[src/rtl/round_referee_if.sv]
// Signal bundle between the game logic and the round referee.
// master drives the game inputs; slave is the referee side.
interface round_referee_if;
    logic [2:0] Game_State;
    logic       frame_tick;
    logic       Blue_Hit;
    logic       Red_Hit;
    logic       Reset_Round;
    logic       Blue_W;
    logic       Red_W;
    logic       Crash_Active;
    logic [1:0] Round_Winner;
    logic [3:0] Blue_Score;
    logic [3:0] Red_Score;

    modport master (
        output Game_State, frame_tick, Blue_Hit, Red_Hit,
        input  Reset_Round, Blue_W, Red_W, Crash_Active,
        input  Round_Winner, Blue_Score, Red_Score
    );

    modport slave (
        input  Game_State, frame_tick, Blue_Hit, Red_Hit,
        output Reset_Round, Blue_W, Red_W, Crash_Active,
        output Round_Winner, Blue_Score, Red_Score
    );
endinterface

[src/rtl/round_referee.sv]
// Match referee: latches collisions during a round, holds the crash display,
// scores the round and raises round-reset or match-win to the game FSM.
module round_referee #(
    parameter int WIN_SCORE    = 3,
    parameter int CRASH_FRAMES = 60
) (
    input  logic            Clk,
    input  logic            Reset_Game,
    round_referee_if.slave  bus
);

    typedef enum logic [1:0] {
        IDLE,
        PLAY,
        CRASH_WAIT,
        ISSUE
    } state_t;

    localparam logic [2:0] GS_MENU    = 3'd0;
    localparam logic [2:0] GS_STARTED = 3'd2;
    localparam logic [3:0] WIN        = 4'(WIN_SCORE);
    localparam logic [7:0] FRAMES     = 8'(CRASH_FRAMES);
    localparam logic [1:0] RW_BLUE    = 2'b01;
    localparam logic [1:0] RW_RED     = 2'b10;

    state_t     state, state_next;
    logic       bh, bh_next;
    logic       rh, rh_next;
    logic [7:0] count, count_next;
    logic [1:0] verdict, verdict_next;
    logic       reset_round, reset_round_next;
    logic       blue_w, blue_w_next;
    logic       red_w, red_w_next;
    logic       crash_active, crash_active_next;
    logic [1:0] round_winner, round_winner_next;
    logic [3:0] blue_score, blue_score_next;
    logic [3:0] red_score, red_score_next;

    logic       hit_b, hit_r;
    logic       running;
    logic       issue_now;
    logic [3:0] blue_post, red_post;

    always_ff @(posedge Clk) begin
        if (Reset_Game) begin
            state        <= IDLE;
            bh           <= 1'b0;
            rh           <= 1'b0;
            count        <= 8'd0;
            verdict      <= 2'b00;
            reset_round  <= 1'b0;
            blue_w       <= 1'b0;
            red_w        <= 1'b0;
            crash_active <= 1'b0;
            round_winner <= 2'b00;
            blue_score   <= 4'd0;
            red_score    <= 4'd0;
        end else begin
            state        <= state_next;
            bh           <= bh_next;
            rh           <= rh_next;
            count        <= count_next;
            verdict      <= verdict_next;
            reset_round  <= reset_round_next;
            blue_w       <= blue_w_next;
            red_w        <= red_w_next;
            crash_active <= crash_active_next;
            round_winner <= round_winner_next;
            blue_score   <= blue_score_next;
            red_score    <= red_score_next;
        end
    end

    always_comb begin
        state_next        = state;
        bh_next           = bh;
        rh_next           = rh;
        count_next        = count;
        verdict_next      = verdict;
        reset_round_next  = reset_round;
        blue_w_next       = blue_w;
        red_w_next        = red_w;
        crash_active_next = crash_active;
        round_winner_next = round_winner;
        blue_score_next   = blue_score;
        red_score_next    = red_score;

        hit_b     = bh | bus.Blue_Hit;
        hit_r     = rh | bus.Red_Hit;
        running   = (bus.Game_State == GS_STARTED);
        issue_now = (count == 8'd0) || (bus.frame_tick && count == 8'd1);

        // Scores saturate at WIN so a restarted round can never overflow them.
        blue_post = blue_score;
        red_post  = red_score;
        if (verdict == RW_BLUE && blue_score < WIN)
            blue_post = blue_score + 4'd1;
        if (verdict == RW_RED && red_score < WIN)
            red_post = red_score + 4'd1;

        case (state)
            IDLE: begin
                reset_round_next  = 1'b0;
                blue_w_next       = 1'b0;
                red_w_next        = 1'b0;
                crash_active_next = 1'b0;
                if (bus.Game_State == GS_MENU) begin
                    blue_score_next   = 4'd0;
                    red_score_next    = 4'd0;
                    round_winner_next = 2'b00;
                end
                if (running) begin
                    state_next = PLAY;
                    bh_next    = 1'b0;
                    rh_next    = 1'b0;
                end
            end

            PLAY: begin
                if (!running) begin
                    state_next = IDLE;
                    bh_next    = 1'b0;
                    rh_next    = 1'b0;
                end else if (bus.frame_tick) begin
                    bh_next = 1'b0;
                    rh_next = 1'b0;
                    // A bike that crashed loses, so the verdict bits read {red won, blue won}.
                    if (hit_b || hit_r) begin
                        verdict_next      = {hit_b, hit_r};
                        count_next        = FRAMES;
                        crash_active_next = 1'b1;
                        state_next        = CRASH_WAIT;
                    end
                end else begin
                    bh_next = hit_b;
                    rh_next = hit_r;
                end
            end

            CRASH_WAIT: begin
                if (!running) begin
                    state_next        = IDLE;
                    crash_active_next = 1'b0;
                end else if (issue_now) begin
                    state_next        = ISSUE;
                    count_next        = 8'd0;
                    crash_active_next = 1'b0;
                    round_winner_next = verdict;
                    blue_score_next   = blue_post;
                    red_score_next    = red_post;
                    if (blue_post == WIN)
                        blue_w_next = 1'b1;
                    else if (red_post == WIN)
                        red_w_next = 1'b1;
                    else
                        reset_round_next = 1'b1;
                end else if (bus.frame_tick) begin
                    count_next = count - 8'd1;
                end
            end

            ISSUE: begin
                if (!running) begin
                    state_next       = IDLE;
                    reset_round_next = 1'b0;
                    blue_w_next      = 1'b0;
                    red_w_next       = 1'b0;
                end
            end

            default: begin
                state_next = IDLE;
            end
        endcase
    end

    assign bus.Reset_Round  = reset_round;
    assign bus.Blue_W       = blue_w;
    assign bus.Red_W        = red_w;
    assign bus.Crash_Active = crash_active;
    assign bus.Round_Winner = round_winner;
    assign bus.Blue_Score   = blue_score;
    assign bus.Red_Score    = red_score;

endmodule

[src/flat_wrapper.sv]
// flat-port wrapper written by rule: the top's interface ports become plain ports
module round_referee_flat 
#(
    parameter int WIN_SCORE    = 3,
    parameter int CRASH_FRAMES = 60
)
  (Clk, Reset_Game, bus_Game_State, bus_frame_tick, bus_Blue_Hit, bus_Red_Hit, bus_Reset_Round, bus_Blue_W, bus_Red_W, bus_Crash_Active, bus_Round_Winner, bus_Blue_Score, bus_Red_Score);
  round_referee_if bus_i ();
  input  logic Clk;
  input  logic Reset_Game;
  input wire logic [$bits(bus_i.Game_State)-1:0] bus_Game_State;
  input wire logic [$bits(bus_i.frame_tick)-1:0] bus_frame_tick;
  input wire logic [$bits(bus_i.Blue_Hit)-1:0] bus_Blue_Hit;
  input wire logic [$bits(bus_i.Red_Hit)-1:0] bus_Red_Hit;
  output wire logic [$bits(bus_i.Reset_Round)-1:0] bus_Reset_Round;
  output wire logic [$bits(bus_i.Blue_W)-1:0] bus_Blue_W;
  output wire logic [$bits(bus_i.Red_W)-1:0] bus_Red_W;
  output wire logic [$bits(bus_i.Crash_Active)-1:0] bus_Crash_Active;
  output wire logic [$bits(bus_i.Round_Winner)-1:0] bus_Round_Winner;
  output wire logic [$bits(bus_i.Blue_Score)-1:0] bus_Blue_Score;
  output wire logic [$bits(bus_i.Red_Score)-1:0] bus_Red_Score;
  assign bus_i.Game_State = bus_Game_State;
  assign bus_i.frame_tick = bus_frame_tick;
  assign bus_i.Blue_Hit = bus_Blue_Hit;
  assign bus_i.Red_Hit = bus_Red_Hit;
  assign bus_Reset_Round = bus_i.Reset_Round;
  assign bus_Blue_W = bus_i.Blue_W;
  assign bus_Red_W = bus_i.Red_W;
  assign bus_Crash_Active = bus_i.Crash_Active;
  assign bus_Round_Winner = bus_i.Round_Winner;
  assign bus_Blue_Score = bus_i.Blue_Score;
  assign bus_Red_Score = bus_i.Red_Score;
  round_referee #(.WIN_SCORE(WIN_SCORE), .CRASH_FRAMES(CRASH_FRAMES)) u_core (.Clk(Clk), .Reset_Game(Reset_Game), .bus(bus_i));
endmodule
[config.mk]
export PLATFORM = ihp-sg13g2
export DESIGN_NAME = round_referee_flat
export DESIGN_NICKNAME = d
export VERILOG_FILES = /design/src/rtl/round_referee_if.sv /design/src/rtl/round_referee.sv /design/src/flat_wrapper.sv
export SDC_FILE = /design/constraint.sdc
export NUM_CORES = 1
export LEC_CHECK = 0
export ABC_AREA = 1
export BUFFER_PORTS_ARGS = -buffer_cell sg13g2_buf_2
export CORE_ASPECT_RATIO = 1.4
export CORE_UTILIZATION = 45
export CTS_BUF_LIST = sg13g2_buf_8
export DETAILED_ROUTE_END_ITERATION = 8
export PLACE_DENSITY = 0.66
export SYNTH_ARGS = -nofsm -noshare
export SYNTH_HDL_FRONTEND = slang
export SYNTH_SLANG_ARGS = --single-unit
[constraint.sdc]
create_clock -name Clk -period 1.81 [get_ports Clk]
set_input_delay 0.181 -clock Clk [delete_from_list [all_inputs] [get_ports Clk]]
set_output_delay 0.181 -clock Clk [all_outputs]
set_load 0.005 [all_outputs]
==> results of run 1 <==
stage by stage:
stage / cells / setup slack, ps / utilization, % / hold slack (ps)
2_1_floorplan: 241 / 838 / - / 255
3_3_place_gp: 261 / 505 / 53.5 / 274
3_5_place_dp: 261 / 454 / 53.5 / 270
4_1_cts: 266 / 440 / 55.5 / 187
5_1_grt: 266 / 263 / 55.5 / 191
6_report: 266 / 417 / 55.5 / 191
state kept, by name (all words and copies together), names as in the netlist:
name,cells
u_core.bh,1
u_core.bus.Blue_Score,4
u_core.bus.Blue_W,1
u_core.bus.Crash_Active,1
u_core.bus.Red_Score,4
u_core.bus.Red_W,1
u_core.bus.Reset_Round,1
u_core.bus.Round_Winner,2
u_core.count,8
u_core.rh,1
u_core.state,2
u_core.verdict,2
routing by layer:
layer   vias up  wire, um  global-route usage [%]
Metal1      781         -                       -
Metal2      563      2950                    17.0
Metal3       19      1870                    7.53
Metal4        0        91                       0
Metal5        -         0                       0
worst min-delay path by stage:
stage	endpoint	slack [ps]	depth (start not counted)
after floorplan	u_core.count[7]$_SDFFE_PP0P_	250	2
after global placement	u_core.bus.Blue_W$_SDFFE_PP0P_	270	2
after detailed placement	u_core.count[7]$_SDFFE_PP0P_	270	2
after CTS	u_core.bus.Blue_Score[0]$_SDFFE_PP0P_	190	2
after global routing	u_core.bus.Blue_Score[0]$_SDFFE_PP0P_	190	2
final	u_core.bus.Blue_Score[0]$_SDFFE_PP0P_	190	2
cell type report:
class                      instances  share of cell area [%]
sequential                        28                    40.9
multi-input combinational        152                    38.1
timing repair buffer              24                    6.32
tie                               28                    6.05
inverter                          29                    5.14
clock buffer                       5                    3.51
power breakdown:
group | switching (mW) | internal (mW)
logic | 0.248 | 0.124
registers | 0.0323 | 0.918
clock network | 0.140 | 0.204
critical path: cells and delay by family, from the launching register on:
kind            cells  cell delay, ps
flops               1             210
simple gates        5             690
compound gates      1             150
buf+inv             2             220
cells in the final DEF, fill, tap and decap left out, drive strengths merged:
| cell | count |
|---|---|
| tiehi | 28 |
| xor2 | 1 |
| xnor2 | 2 |
| buf | 29 |
| nor2b | 7 |
| nor3 | 8 |
| nand2b | 3 |
| nand4 | 3 |
| inv | 29 |
| nand2 | 43 |
| dfrbpq | 28 |
| a21oi | 21 |
| and2 | 2 |
| nand3 | 12 |
| o21ai | 14 |
| nor2 | 36 |
cells by family (layout without fill, tap and decap cells):
kind of cell | count (synthesis) | after routing
xor+xnor | 3 | 3
flops | 28 | 28
buf+inv | 33 | 58
compound gates | 35 | 35
other cells | 1 | 28
simple gates | 114 | 114
==> Flow_metrics.wiki, run 1 <==
{| class="wikitable"
! Metric !! Value
|-
| Crit path max fanout || 7
|-
| Yosys top cell by area || dfrbpq_1
|-
| Post CTS Setup Buffer Count || 0
|-
| Count of cell types in the netlist || 23
|-
| Leakage dissipation || 174 nW
|-
| Core outline area || 6050 um2
|-
| Die Outline Area || 13300 um2
|-
| Clock tree root driver cell || buf_8
|-
| P per Cell Area || 497 nW/um2
|-
| Xor and xnor fraction of the mapped netlist area || 1.52%
|-
| Final Hold Viols || 0
|-
| Final Net Count || 276
|-
| Synthesized-area fraction occupied by ao, oa, aoi and oai cells || 11.1%
|-
| Cts hold-fix bufs || 0
|-
| Cell with the largest stage delay on the worst path || nand3_1
|-
| Clock-pin slew reported for the worst setup and hold paths after clock tree synthesis || 30 ps
|-
| Setup repair after global routing missed its margin || false
|-
| Row Count || 24
|-
| GRT Overall Usage || 5.73%
|-
| Terminus of the critical flop-to-flop path || u_core.count[0]$_SDFFE_PP0P_
|-
| Endpoint kind of the worst setup timing path || register
|-
| Wire length of the first global-routing pass || 8.12 mm
|-
| Min-Delay Startpoint || Reset_Game
|-
| Critical path launch point || u_core.state[1]$_SDFFE_PP0P_
|-
| Post-synthesis mux area share || 0%
|-
| Io pins || 22
|-
| Area of the multi-input gates || 1280 um2
|-
| Count of nets left with antenna violations after detail routing || 0
|-
| Final clock period utilization by the worst path || 76.9%
|-
| Source-to-sink clock delay at the later pin of the worst-skew pair || 140 ps
|-
| Dominant cells by area after synthesis || dfrbpq_1 (48%), nand2_1 (10%), nor2_1 (8.9%)
|-
| End point of the critical path || u_core.count[0]$_SDFFE_PP0P_
|-
| Remaining global-route overflow || 0
|-
| Post-Syn Area per Cell || 13.4 um2
|-
| Most used cell along the critical path || nor2_1
|-
| Post-route setup TNS || 0 ps
|-
| Post-DP Area || 3240 um2
|-
| CTS tree || done
|-
| Number of levels in the clock H-tree || 2
|-
| Actual transition at the worst max-transition pin || 267 ps
|-
| Resized Gates After CTS || 0
|-
| Critical-path cell list || inv_2 -> nor2_1 -> inv_1 -> o21ai_1 -> nand3_1 -> nor2_1 -> nor2_1 -> nor2_1
|-
| Primary FF master, synth || dfrbpq_1
|-
| Worst slew slack as a fraction of its limit || 89.4%
|-
| DR vias || 1363
|-
| Estimated wirelength of the detail-placed design || 3.90 mm
|-
| Dominant combinational cell family by area after synthesis || simple AND/OR/NAND/NOR gates
|-
| Max-slew violations || 0
|-
| Post-synthesis simple-gate area fraction || 32.0%
|-
| Post-route cell area || 3360 um2
|-
| Detailed router's first-iteration violation count || 103
|-
| CP required || 1830 ps
|-
| Sequential cell area fraction in the yosys report || 47.9%
|-
| Diodes inserted || 0
|-
| Chip height || 129 um
|-
| Number of buffers inserted during clock tree synthesis || 5
|-
| Max Clk Rate || 718 MHz
|-
| Count of filler cells inserted in the layout || 383
|-
| Top-area cell type share of the netlist area || 47.9%
|-
| Routed wire per std cell || 18.4 um
|-
| Total of warnings raised by yosys || 1
|-
| Number of port buffers || 21
|-
| Worst reg-to-reg path cell count || 8
|-
| Detailed-route DRC error count || 0
|-
| Final wirelength || 4.91 mm
|-
| Hold crit path type || input port to register
|-
| Total of flip-flops plus latches after synthesis || 28
|-
| Starting density of the core || 47.3%
|-
| Number of setup violations in the final report || 0
|-
| Worst clock skew on the final layout || 1.26 ps
|-
| Total number of clock tree sinks || 28
|-
| Number of global-route vias before repair || 1388
|-
| Tmin final || 1390 ps
|-
| Critical path's largest stage delay || 270 ps
|-
| Max-cap check violation count || 0
|-
| Total power consumption of the routed design || 1.67 mW
|-
| Result of the run || finished, final reports clean
|-
| Worst reg2reg path startpoint || u_core.state[1]$_SDFFE_PP0P_
|-
| Final Wtd Congestion || 0.482
|-
| Largest net degree at the start of global routing || 9
|-
| Share of post-route cells with drive strength above 1 || 13.2%
|-
| Post-synth top cells || nand2_1 (41), nor2_1 (35), dfrbpq_1 (28)
|-
| Count leader, synth || nand2_1
|-
| WP data arrival || 1420 ps
|-
| Taps Inserted || 0
|-
| Type of the worst setup path || register to register
|-
| Detailed-routing iteration count for the pre-antenna-repair pass || 4
|-
| Number of vias per cell after detailed routing || 5.12
|-
| Die width || 102 um
|-
| Area added between synthesis and finish || 17.2%
|-
| Largest voltage drop on the vdd net || 5.61 mV
|-
| Register cell area after layout || 1370 um2
|-
| Number of max-fanout violations in the final report || 0
|-
| Cell Area, Synth || 2860 um2
|-
| Largest buffer count on any clock path || 2
|-
| Kind of start point of the critical path || register
|-
| Internal reg-to-reg setup slack || 420 ps
|-
| Initial antenna violation count || 0
|-
| Number of cells produced by synthesis || 214
|}
Power figures use the tool's default switching activity.
==> inputs of run 2 (changes only) <==
ABC_AREA = 0   (was 1)
PLACE_DENSITY = 0.68   (was 0.66)
clock period = 1.2 ns   (was 1.81 ns; I/O delays follow)
==> Flow_metrics.wiki, run 2 <==
{| class="wikitable"
! Metric !! Value
|-
| Post-Syn Area per Cell || 14.9 um2
|-
| Sequential cell area fraction in the yosys report || 47.3%
|-
| Largest buffer count on any clock path || 2
|-
| GRT Overall Usage || 6.17%
|-
| Finished Layout Cells || 270
|-
| Count of nets left with antenna violations after detail routing || 0
|-
| Die width || 103 um
|-
| Count leader, synth || dfrbpq_1
|-
| Row Count || 24
|-
| Total of flip-flops plus latches after synthesis || 28
|-
| Kind of start point of the critical path || register
|-
| Number of max-fanout violations in the final report || 0
|-
| Cts hold-fix bufs || 0
|-
| Count of filler cells inserted in the layout || 360
|-
| Number of vias per cell after detailed routing || 5.66
|-
| Detailed router's first-iteration violation count || 92
|-
| Die Outline Area || 13400 um2
|-
| Clock-pin slew reported for the worst setup and hold paths after clock tree synthesis || 30 ps
|-
| Primary FF master, synth || dfrbpq_1
|-
| Clock tree root driver cell || buf_8
|-
| Source-to-sink clock delay at the later pin of the worst-skew pair || 140 ps
|-
| Detailed-route DRC error count || 0
|-
| Estimated wirelength of the detail-placed design || 4.52 mm
|-
| Internal power consumption || 1.61 mW
|-
| Actual transition at the worst max-transition pin || 330 ps
|-
| Detailed-routing iteration count for the pre-antenna-repair pass || 4
|-
| Final Net Count || 280
|-
| Starting density of the core || 47.6%
|-
| Length of routed Metal4 wiring || 307 um
|-
| Switching part of the total || 14.1%
|-
| Max Clk Rate || 894 MHz
|-
| CTS tree || done
|-
| Routed wire per std cell || 20.9 um
|-
| Number of cells produced by synthesis || 195
|-
| Final Hold Viols || 0
|-
| Net load switching power || 0.263 mW
|-
| Core outline area || 6100 um2
|-
| Number of levels in the clock H-tree || 2
|-
| Largest voltage drop on the vdd net || 7.29 mV
|-
| Post-synth top cells || dfrbpq_1 (28), a21oi_1 (27), nor3_1 (16), o21ai_1 (16), nor2_1 (15)
|-
| Worst slew slack as a fraction of its limit || 86.8%
|-
| Number of flip-flops under the largest register name || 8
|-
| Hold crit path type || input port to register
|-
| Taps Inserted || 0
|-
| Cell Area, Synth || 2900 um2
|-
| Tmin final || 1120 ps
|-
| Number of setup violations in the final report || 0
|-
| Io pins || 22
|-
| CP required || 1220 ps
|-
| Metal2 wire length || 3.27 mm
|-
| Wire length on Metal3 || 2.07 mm
|-
| Chip height || 130 um
|-
| Worst clock skew on the final layout || 2.04 ps
|-
| Number of buffers inserted during clock tree synthesis || 5
|-
| P per Cell Area || 519 nW/um2
|-
| Remaining global-route overflow || 0
|-
| Share of post-route cells with drive strength above 1 || 17.0%
|-
| Commonest cells after routing, fill and taps aside || buf_2 (29), tiehi (28), a21oi_1 (27)
|-
| Max-slew violations || 0
|-
| Area added between synthesis and finish || 24.1%
|-
| Initial antenna violation count || 0
|-
| Total power consumption of the routed design || 1.87 mW
|-
| WP data arrival || 1140 ps
|-
| Count of cell types in the netlist || 27
|-
| Setup repair after global routing missed its margin || true
|-
| Relative contribution of sequential cells to total power || 67.9%
|-
| Total number of clock tree sinks || 28
|-
| Most common cell after layout, fill and taps aside || buf_2
|-
| Result of the run || finished, final reports clean
|-
| Endpoint kind of the worst setup timing path || register
|-
| Gate power share || 4.3%
|-
| Total of warnings raised by yosys || 1
|-
| Dominant cells by area after synthesis || dfrbpq_1 (47%), a21oi_1 (8.4%), nor3_1 (5.0%)
|-
| Largest net degree at the start of global routing || 9
|-
| DR vias || 1529
|-
| Final clock period utilization by the worst path || 93.2%
|-
| Number of port buffers || 21
|-
| Placed Cells incl. Taps || 260
|-
| Clock network fraction of design power || 27.8%
|-
| Wire length of the first global-routing pass || 9.06 mm
|-
| Final Wtd Congestion || 0.487
|-
| Yosys top cell by area || dfrbpq_1
|-
| Max-cap check violation count || 0
|-
| Diodes inserted || 0
|-
| Final wirelength || 5.64 mm
|-
| Layout Utilization || 59.1%
|-
| Type of the worst setup path || register to register
|-
| Leakage dissipation || 168 nW
|-
| Crit path max fanout || 5
|-
| Top-area cell type share of the netlist area || 47.3%
|-
| Number of global-route vias before repair || 1513
|-
| Largest register by flop count || u_core.count
|}
[run 2: cell families after synthesis]
kind of cell / count (synthesis) / share of synthesized area [%]
simple gates: 104 / 33.3
compound gates: 46 / 14.8
flops: 28 / 47.3
buf+inv: 16 / 4.44
other cells: 1 / 0.250
[run 2: cell type report]
type / instances / area (um2) / share of cell area, %
clock buffers: 5 / 118 / 3.27
inverters: 9 / 49.0 / 1.36
flip-flops and latches: 28 / 1380 / 38.2
repair buffers: 50 / 448 / 12.4
multi-input cells: 150 / 1410 / 39.1
tie cells: 28 / 203 / 5.64
[run 2: power groups by stage]
stage                     Combinational, mW  Clock [mW]  Sequential, mW
after floorplan                      0.0473           0            1.28
after global routing                 0.0894       0.573            1.27
after CTS                            0.0752       0.541            1.27
after detailed placement             0.0750           0            1.28
final                                0.0798       0.520            1.27
after global placement               0.0751           0            1.28
[run 2: worst paths after layout]
path                                                             from                                     to  slack (ps)  cells past startpoint
worst max register to register           u_core.count[1]$_SDFFE_PP0P_   u_core.bus.Red_Score[0]$_SDFFE_PP0P_          80                      8
worst min-delay path                                       Reset_Game           u_core.count[3]$_SDFFE_PP0P_         140                      2
worst min register to register  u_core.bus.Blue_Score[3]$_SDFFE_PP0P_  u_core.bus.Blue_Score[3]$_SDFFE_PP0P_         280                      1
worst max-delay path                     u_core.count[1]$_SDFFE_PP0P_   u_core.bus.Red_Score[0]$_SDFFE_PP0P_          80                      8
[run 2: stage by stage]
stage / hold WS (ps) / setup WS (ps) / cell area [um2] / setup TNS, ps
2_1_floorplan: 238 / 62.5 / 3100 / 0
3_3_place_gp: 276 / 43.7 / 3410 / 0
3_5_place_dp: 278 / 37.0 / 3410 / 0
4_1_cts: 134 / 16.7 / 3530 / 0
5_1_grt: 132 / -11.9 / 3600 / -27.7
6_report: 140 / 81.4 / 3600 / 0
[run 2: timing repair]
| item | CTS | global route |
|---|---|---|
| setup buffers | 0 | 5 |
| setup endpoints to repair | 0 | 15 |
| resized for setup | 0 | 6 |
[run 2: worst max-delay path, cell delays in order (launching register included)]
cell and delay, ps:
dfrbpq_2 190, nor4_2 130, buf_2 120, nand2_2 80, o21ai_1 170, buf_8 130, buf_8 70, a21oi_1 60
a21oi_1 60
[run 2: per-layer routing]
metal / vias to the layer above / part of all wire, % / GRT usage [%]
Metal5: - / 0 / 0
Metal4: 0 / 5.4 / 0
Metal3: 51 / 37 / 8.28
Metal2: 650 / 58 / 17.6
Metal1: 828 / - / -
==> inputs of run 3 (changes only) <==
ABC_AREA = 1   (was 0)
==> Flow_metrics.wiki, run 3 (same netlist as run 1, synthesis figures left out) <==
{| class="wikitable"
! Metric !! Value
|-
| Source-to-sink clock delay at the later pin of the worst-skew pair || 140 ps
|-
| Register cell area after layout || 1380 um2
|-
| Final Net Count || 288
|-
| Chip height || 129 um
|-
| Count of nets left with antenna violations after detail routing || 0
|-
| Core outline area || 6050 um2
|-
| Share of post-route cells with drive strength above 1 || 16.5%
|-
| Detailed-route DRC error count || 0
|-
| Taps Inserted || 0
|-
| Wire length of the first global-routing pass || 7.96 mm
|-
| Row Count || 24
|-
| Type of the worst setup path || register to register
|-
| Final clock period utilization by the worst path || 91.8%
|-
| Number of flip-flops under the largest register name || 8
|-
| Hold crit path type || input port to register
|-
| Length of routed Metal4 wiring || 136 um
|-
| Commonest cells after routing, fill and taps aside || nand2_1 (40), nor2_1 (32), tiehi (28)
|-
| Count of filler cells inserted in the layout || 359
|-
| Worst slew slack as a fraction of its limit || 91.3%
|-
| DR vias || 1408
|-
| Number of setup violations in the final report || 0
|-
| Result of the run || finished, final reports clean
|-
| Total number of clock tree sinks || 28
|-
| Worst hold margin || 122 ps
|-
| Number of levels in the clock H-tree || 2
|-
| Final Hold Viols || 0
|-
| CP required || 1220 ps
|-
| Diodes inserted || 0
|-
| Endpoint kind of the worst setup timing path || register
|-
| Largest register by flop count || u_core.count
|-
| Largest net degree at the start of global routing || 9
|-
| Actual transition at the worst max-transition pin || 218 ps
|-
| Leakage dissipation || 173 nW
|-
| Max Clk Rate || 908 MHz
|-
| Starting density of the core || 47.3%
|-
| Initial antenna violation count || 0
|-
| Kind of start point of the critical path || register
|-
| Final wirelength || 4.94 mm
|-
| Final Wtd Congestion || 0.478
|-
| GRT Overall Usage || 5.51%
|-
| Number of port buffers || 21
|-
| Number of buffers inserted during clock tree synthesis || 5
|-
| Die Outline Area || 13300 um2
|-
| Wire length on Metal3 || 1.84 mm
|-
| Number of vias per cell after detailed routing || 5.06
|-
| Crit path max fanout || 8
|-
| Most common cell after layout, fill and taps aside || nand2_1
|-
| Routed wire per std cell || 17.8 um
|-
| Io pins || 22
|-
| Area added between synthesis and finish || 21.3%
|-
| Clock tree root driver cell || buf_8
|-
| Worst clock skew on the final layout || 2.59 ps
|-
| Metal2 wire length || 2.97 mm
|-
| Largest voltage drop on the vdd net || 5.57 mV
|-
| Detailed router's first-iteration violation count || 74
|-
| P per Cell Area || 747 nW/um2
|-
| WP data arrival || 1120 ps
|-
| Die width || 102 um
|-
| Max-slew violations || 0
|-
| Number of global-route vias before repair || 1398
|-
| Area of the multi-input gates || 1290 um2
|-
| Number of max-fanout violations in the final report || 0
|-
| Largest buffer count on any clock path || 2
|-
| Max-cap check violation count || 0
|-
| Estimated wirelength of the detail-placed design || 3.87 mm
|-
| Clock-pin slew reported for the worst setup and hold paths after clock tree synthesis || 30 ps
|-
| Total power consumption of the routed design || 2.60 mW
|-
| Tmin final || 1100 ps
|-
| Remaining global-route overflow || 0
|-
| Detailed-routing iteration count for the pre-antenna-repair pass || 4
|-
| CTS tree || done
|}
==> run 3: area by class of cell <==
type / instances / area share [%]
inverters: 29 / 4.96
tie cells: 28 / 5.85
clock buffers: 5 / 3.39
repair buffers: 36 / 8.92
multi-input cells: 152 / 37.2
flip-flops and latches: 28 / 39.7
==> run 3: report_power, final <==
group,switching [mW],internal [mW]
Combinational,0.400,0.245
Sequential,0.0403,1.39
Clock,0.214,0.308
==> run 3: layer usage <==
metal | share of wire (%) | track usage, % | vias up
Metal1 | - | - | 807
Metal2 | 60 | 16.1 | 581
Metal3 | 37 | 7.39 | 20
Metal4 | 2.8 | 0 | 0
Metal5 | 0 | 0 | -
==> run 3: timing repair <==
item / 4_1_cts / 5_1_grt
setup buffers: 0 / 5
resized for setup: 0 / 9
hold buffers: 0 / 0
setup endpoints to repair: 0 / 15
==> run 3: metrics by stage <==
stage,std cells,cell area [um2],util [%],TNS [ps],setup WS [ps]
finish,278,3480,57.4,0,98.9
global route,278,3480,57.4,-52.5,-26.0
CTS,273,3410,56.3,0,68.0
detailed placement,268,3290,54.4,0,73.0
global placement,268,3290,54.4,0,83.7
floorplan,241,3060,-,0,229
==> run 3: final timing paths <==
check                                                   from                                   end  slack, ps  depth (start not counted)
worst max-delay path            u_core.count[0]$_SDFFE_PP0P_          u_core.count[1]$_SDFFE_PP0P_        100                          8
worst min-delay path                              Reset_Game  u_core.bus.Red_Score[0]$_SDFFE_PP0P_        120                          2
worst max register to register  u_core.count[0]$_SDFFE_PP0P_          u_core.count[1]$_SDFFE_PP0P_        100                          8
worst min register to register  u_core.count[7]$_SDFFE_PP0P_          u_core.count[7]$_SDFFE_PP0P_        280                          2
==> run 3: worst max-delay path: stages (launching register included) <==
cell and delay, ps:
dfrbpq_1 220, nand2_1 60, nand2_1 70, nor2_2 100, nand2_2 90, nand2_1 60
nor2b_2 200, nand2_1 100, a21oi_1 80
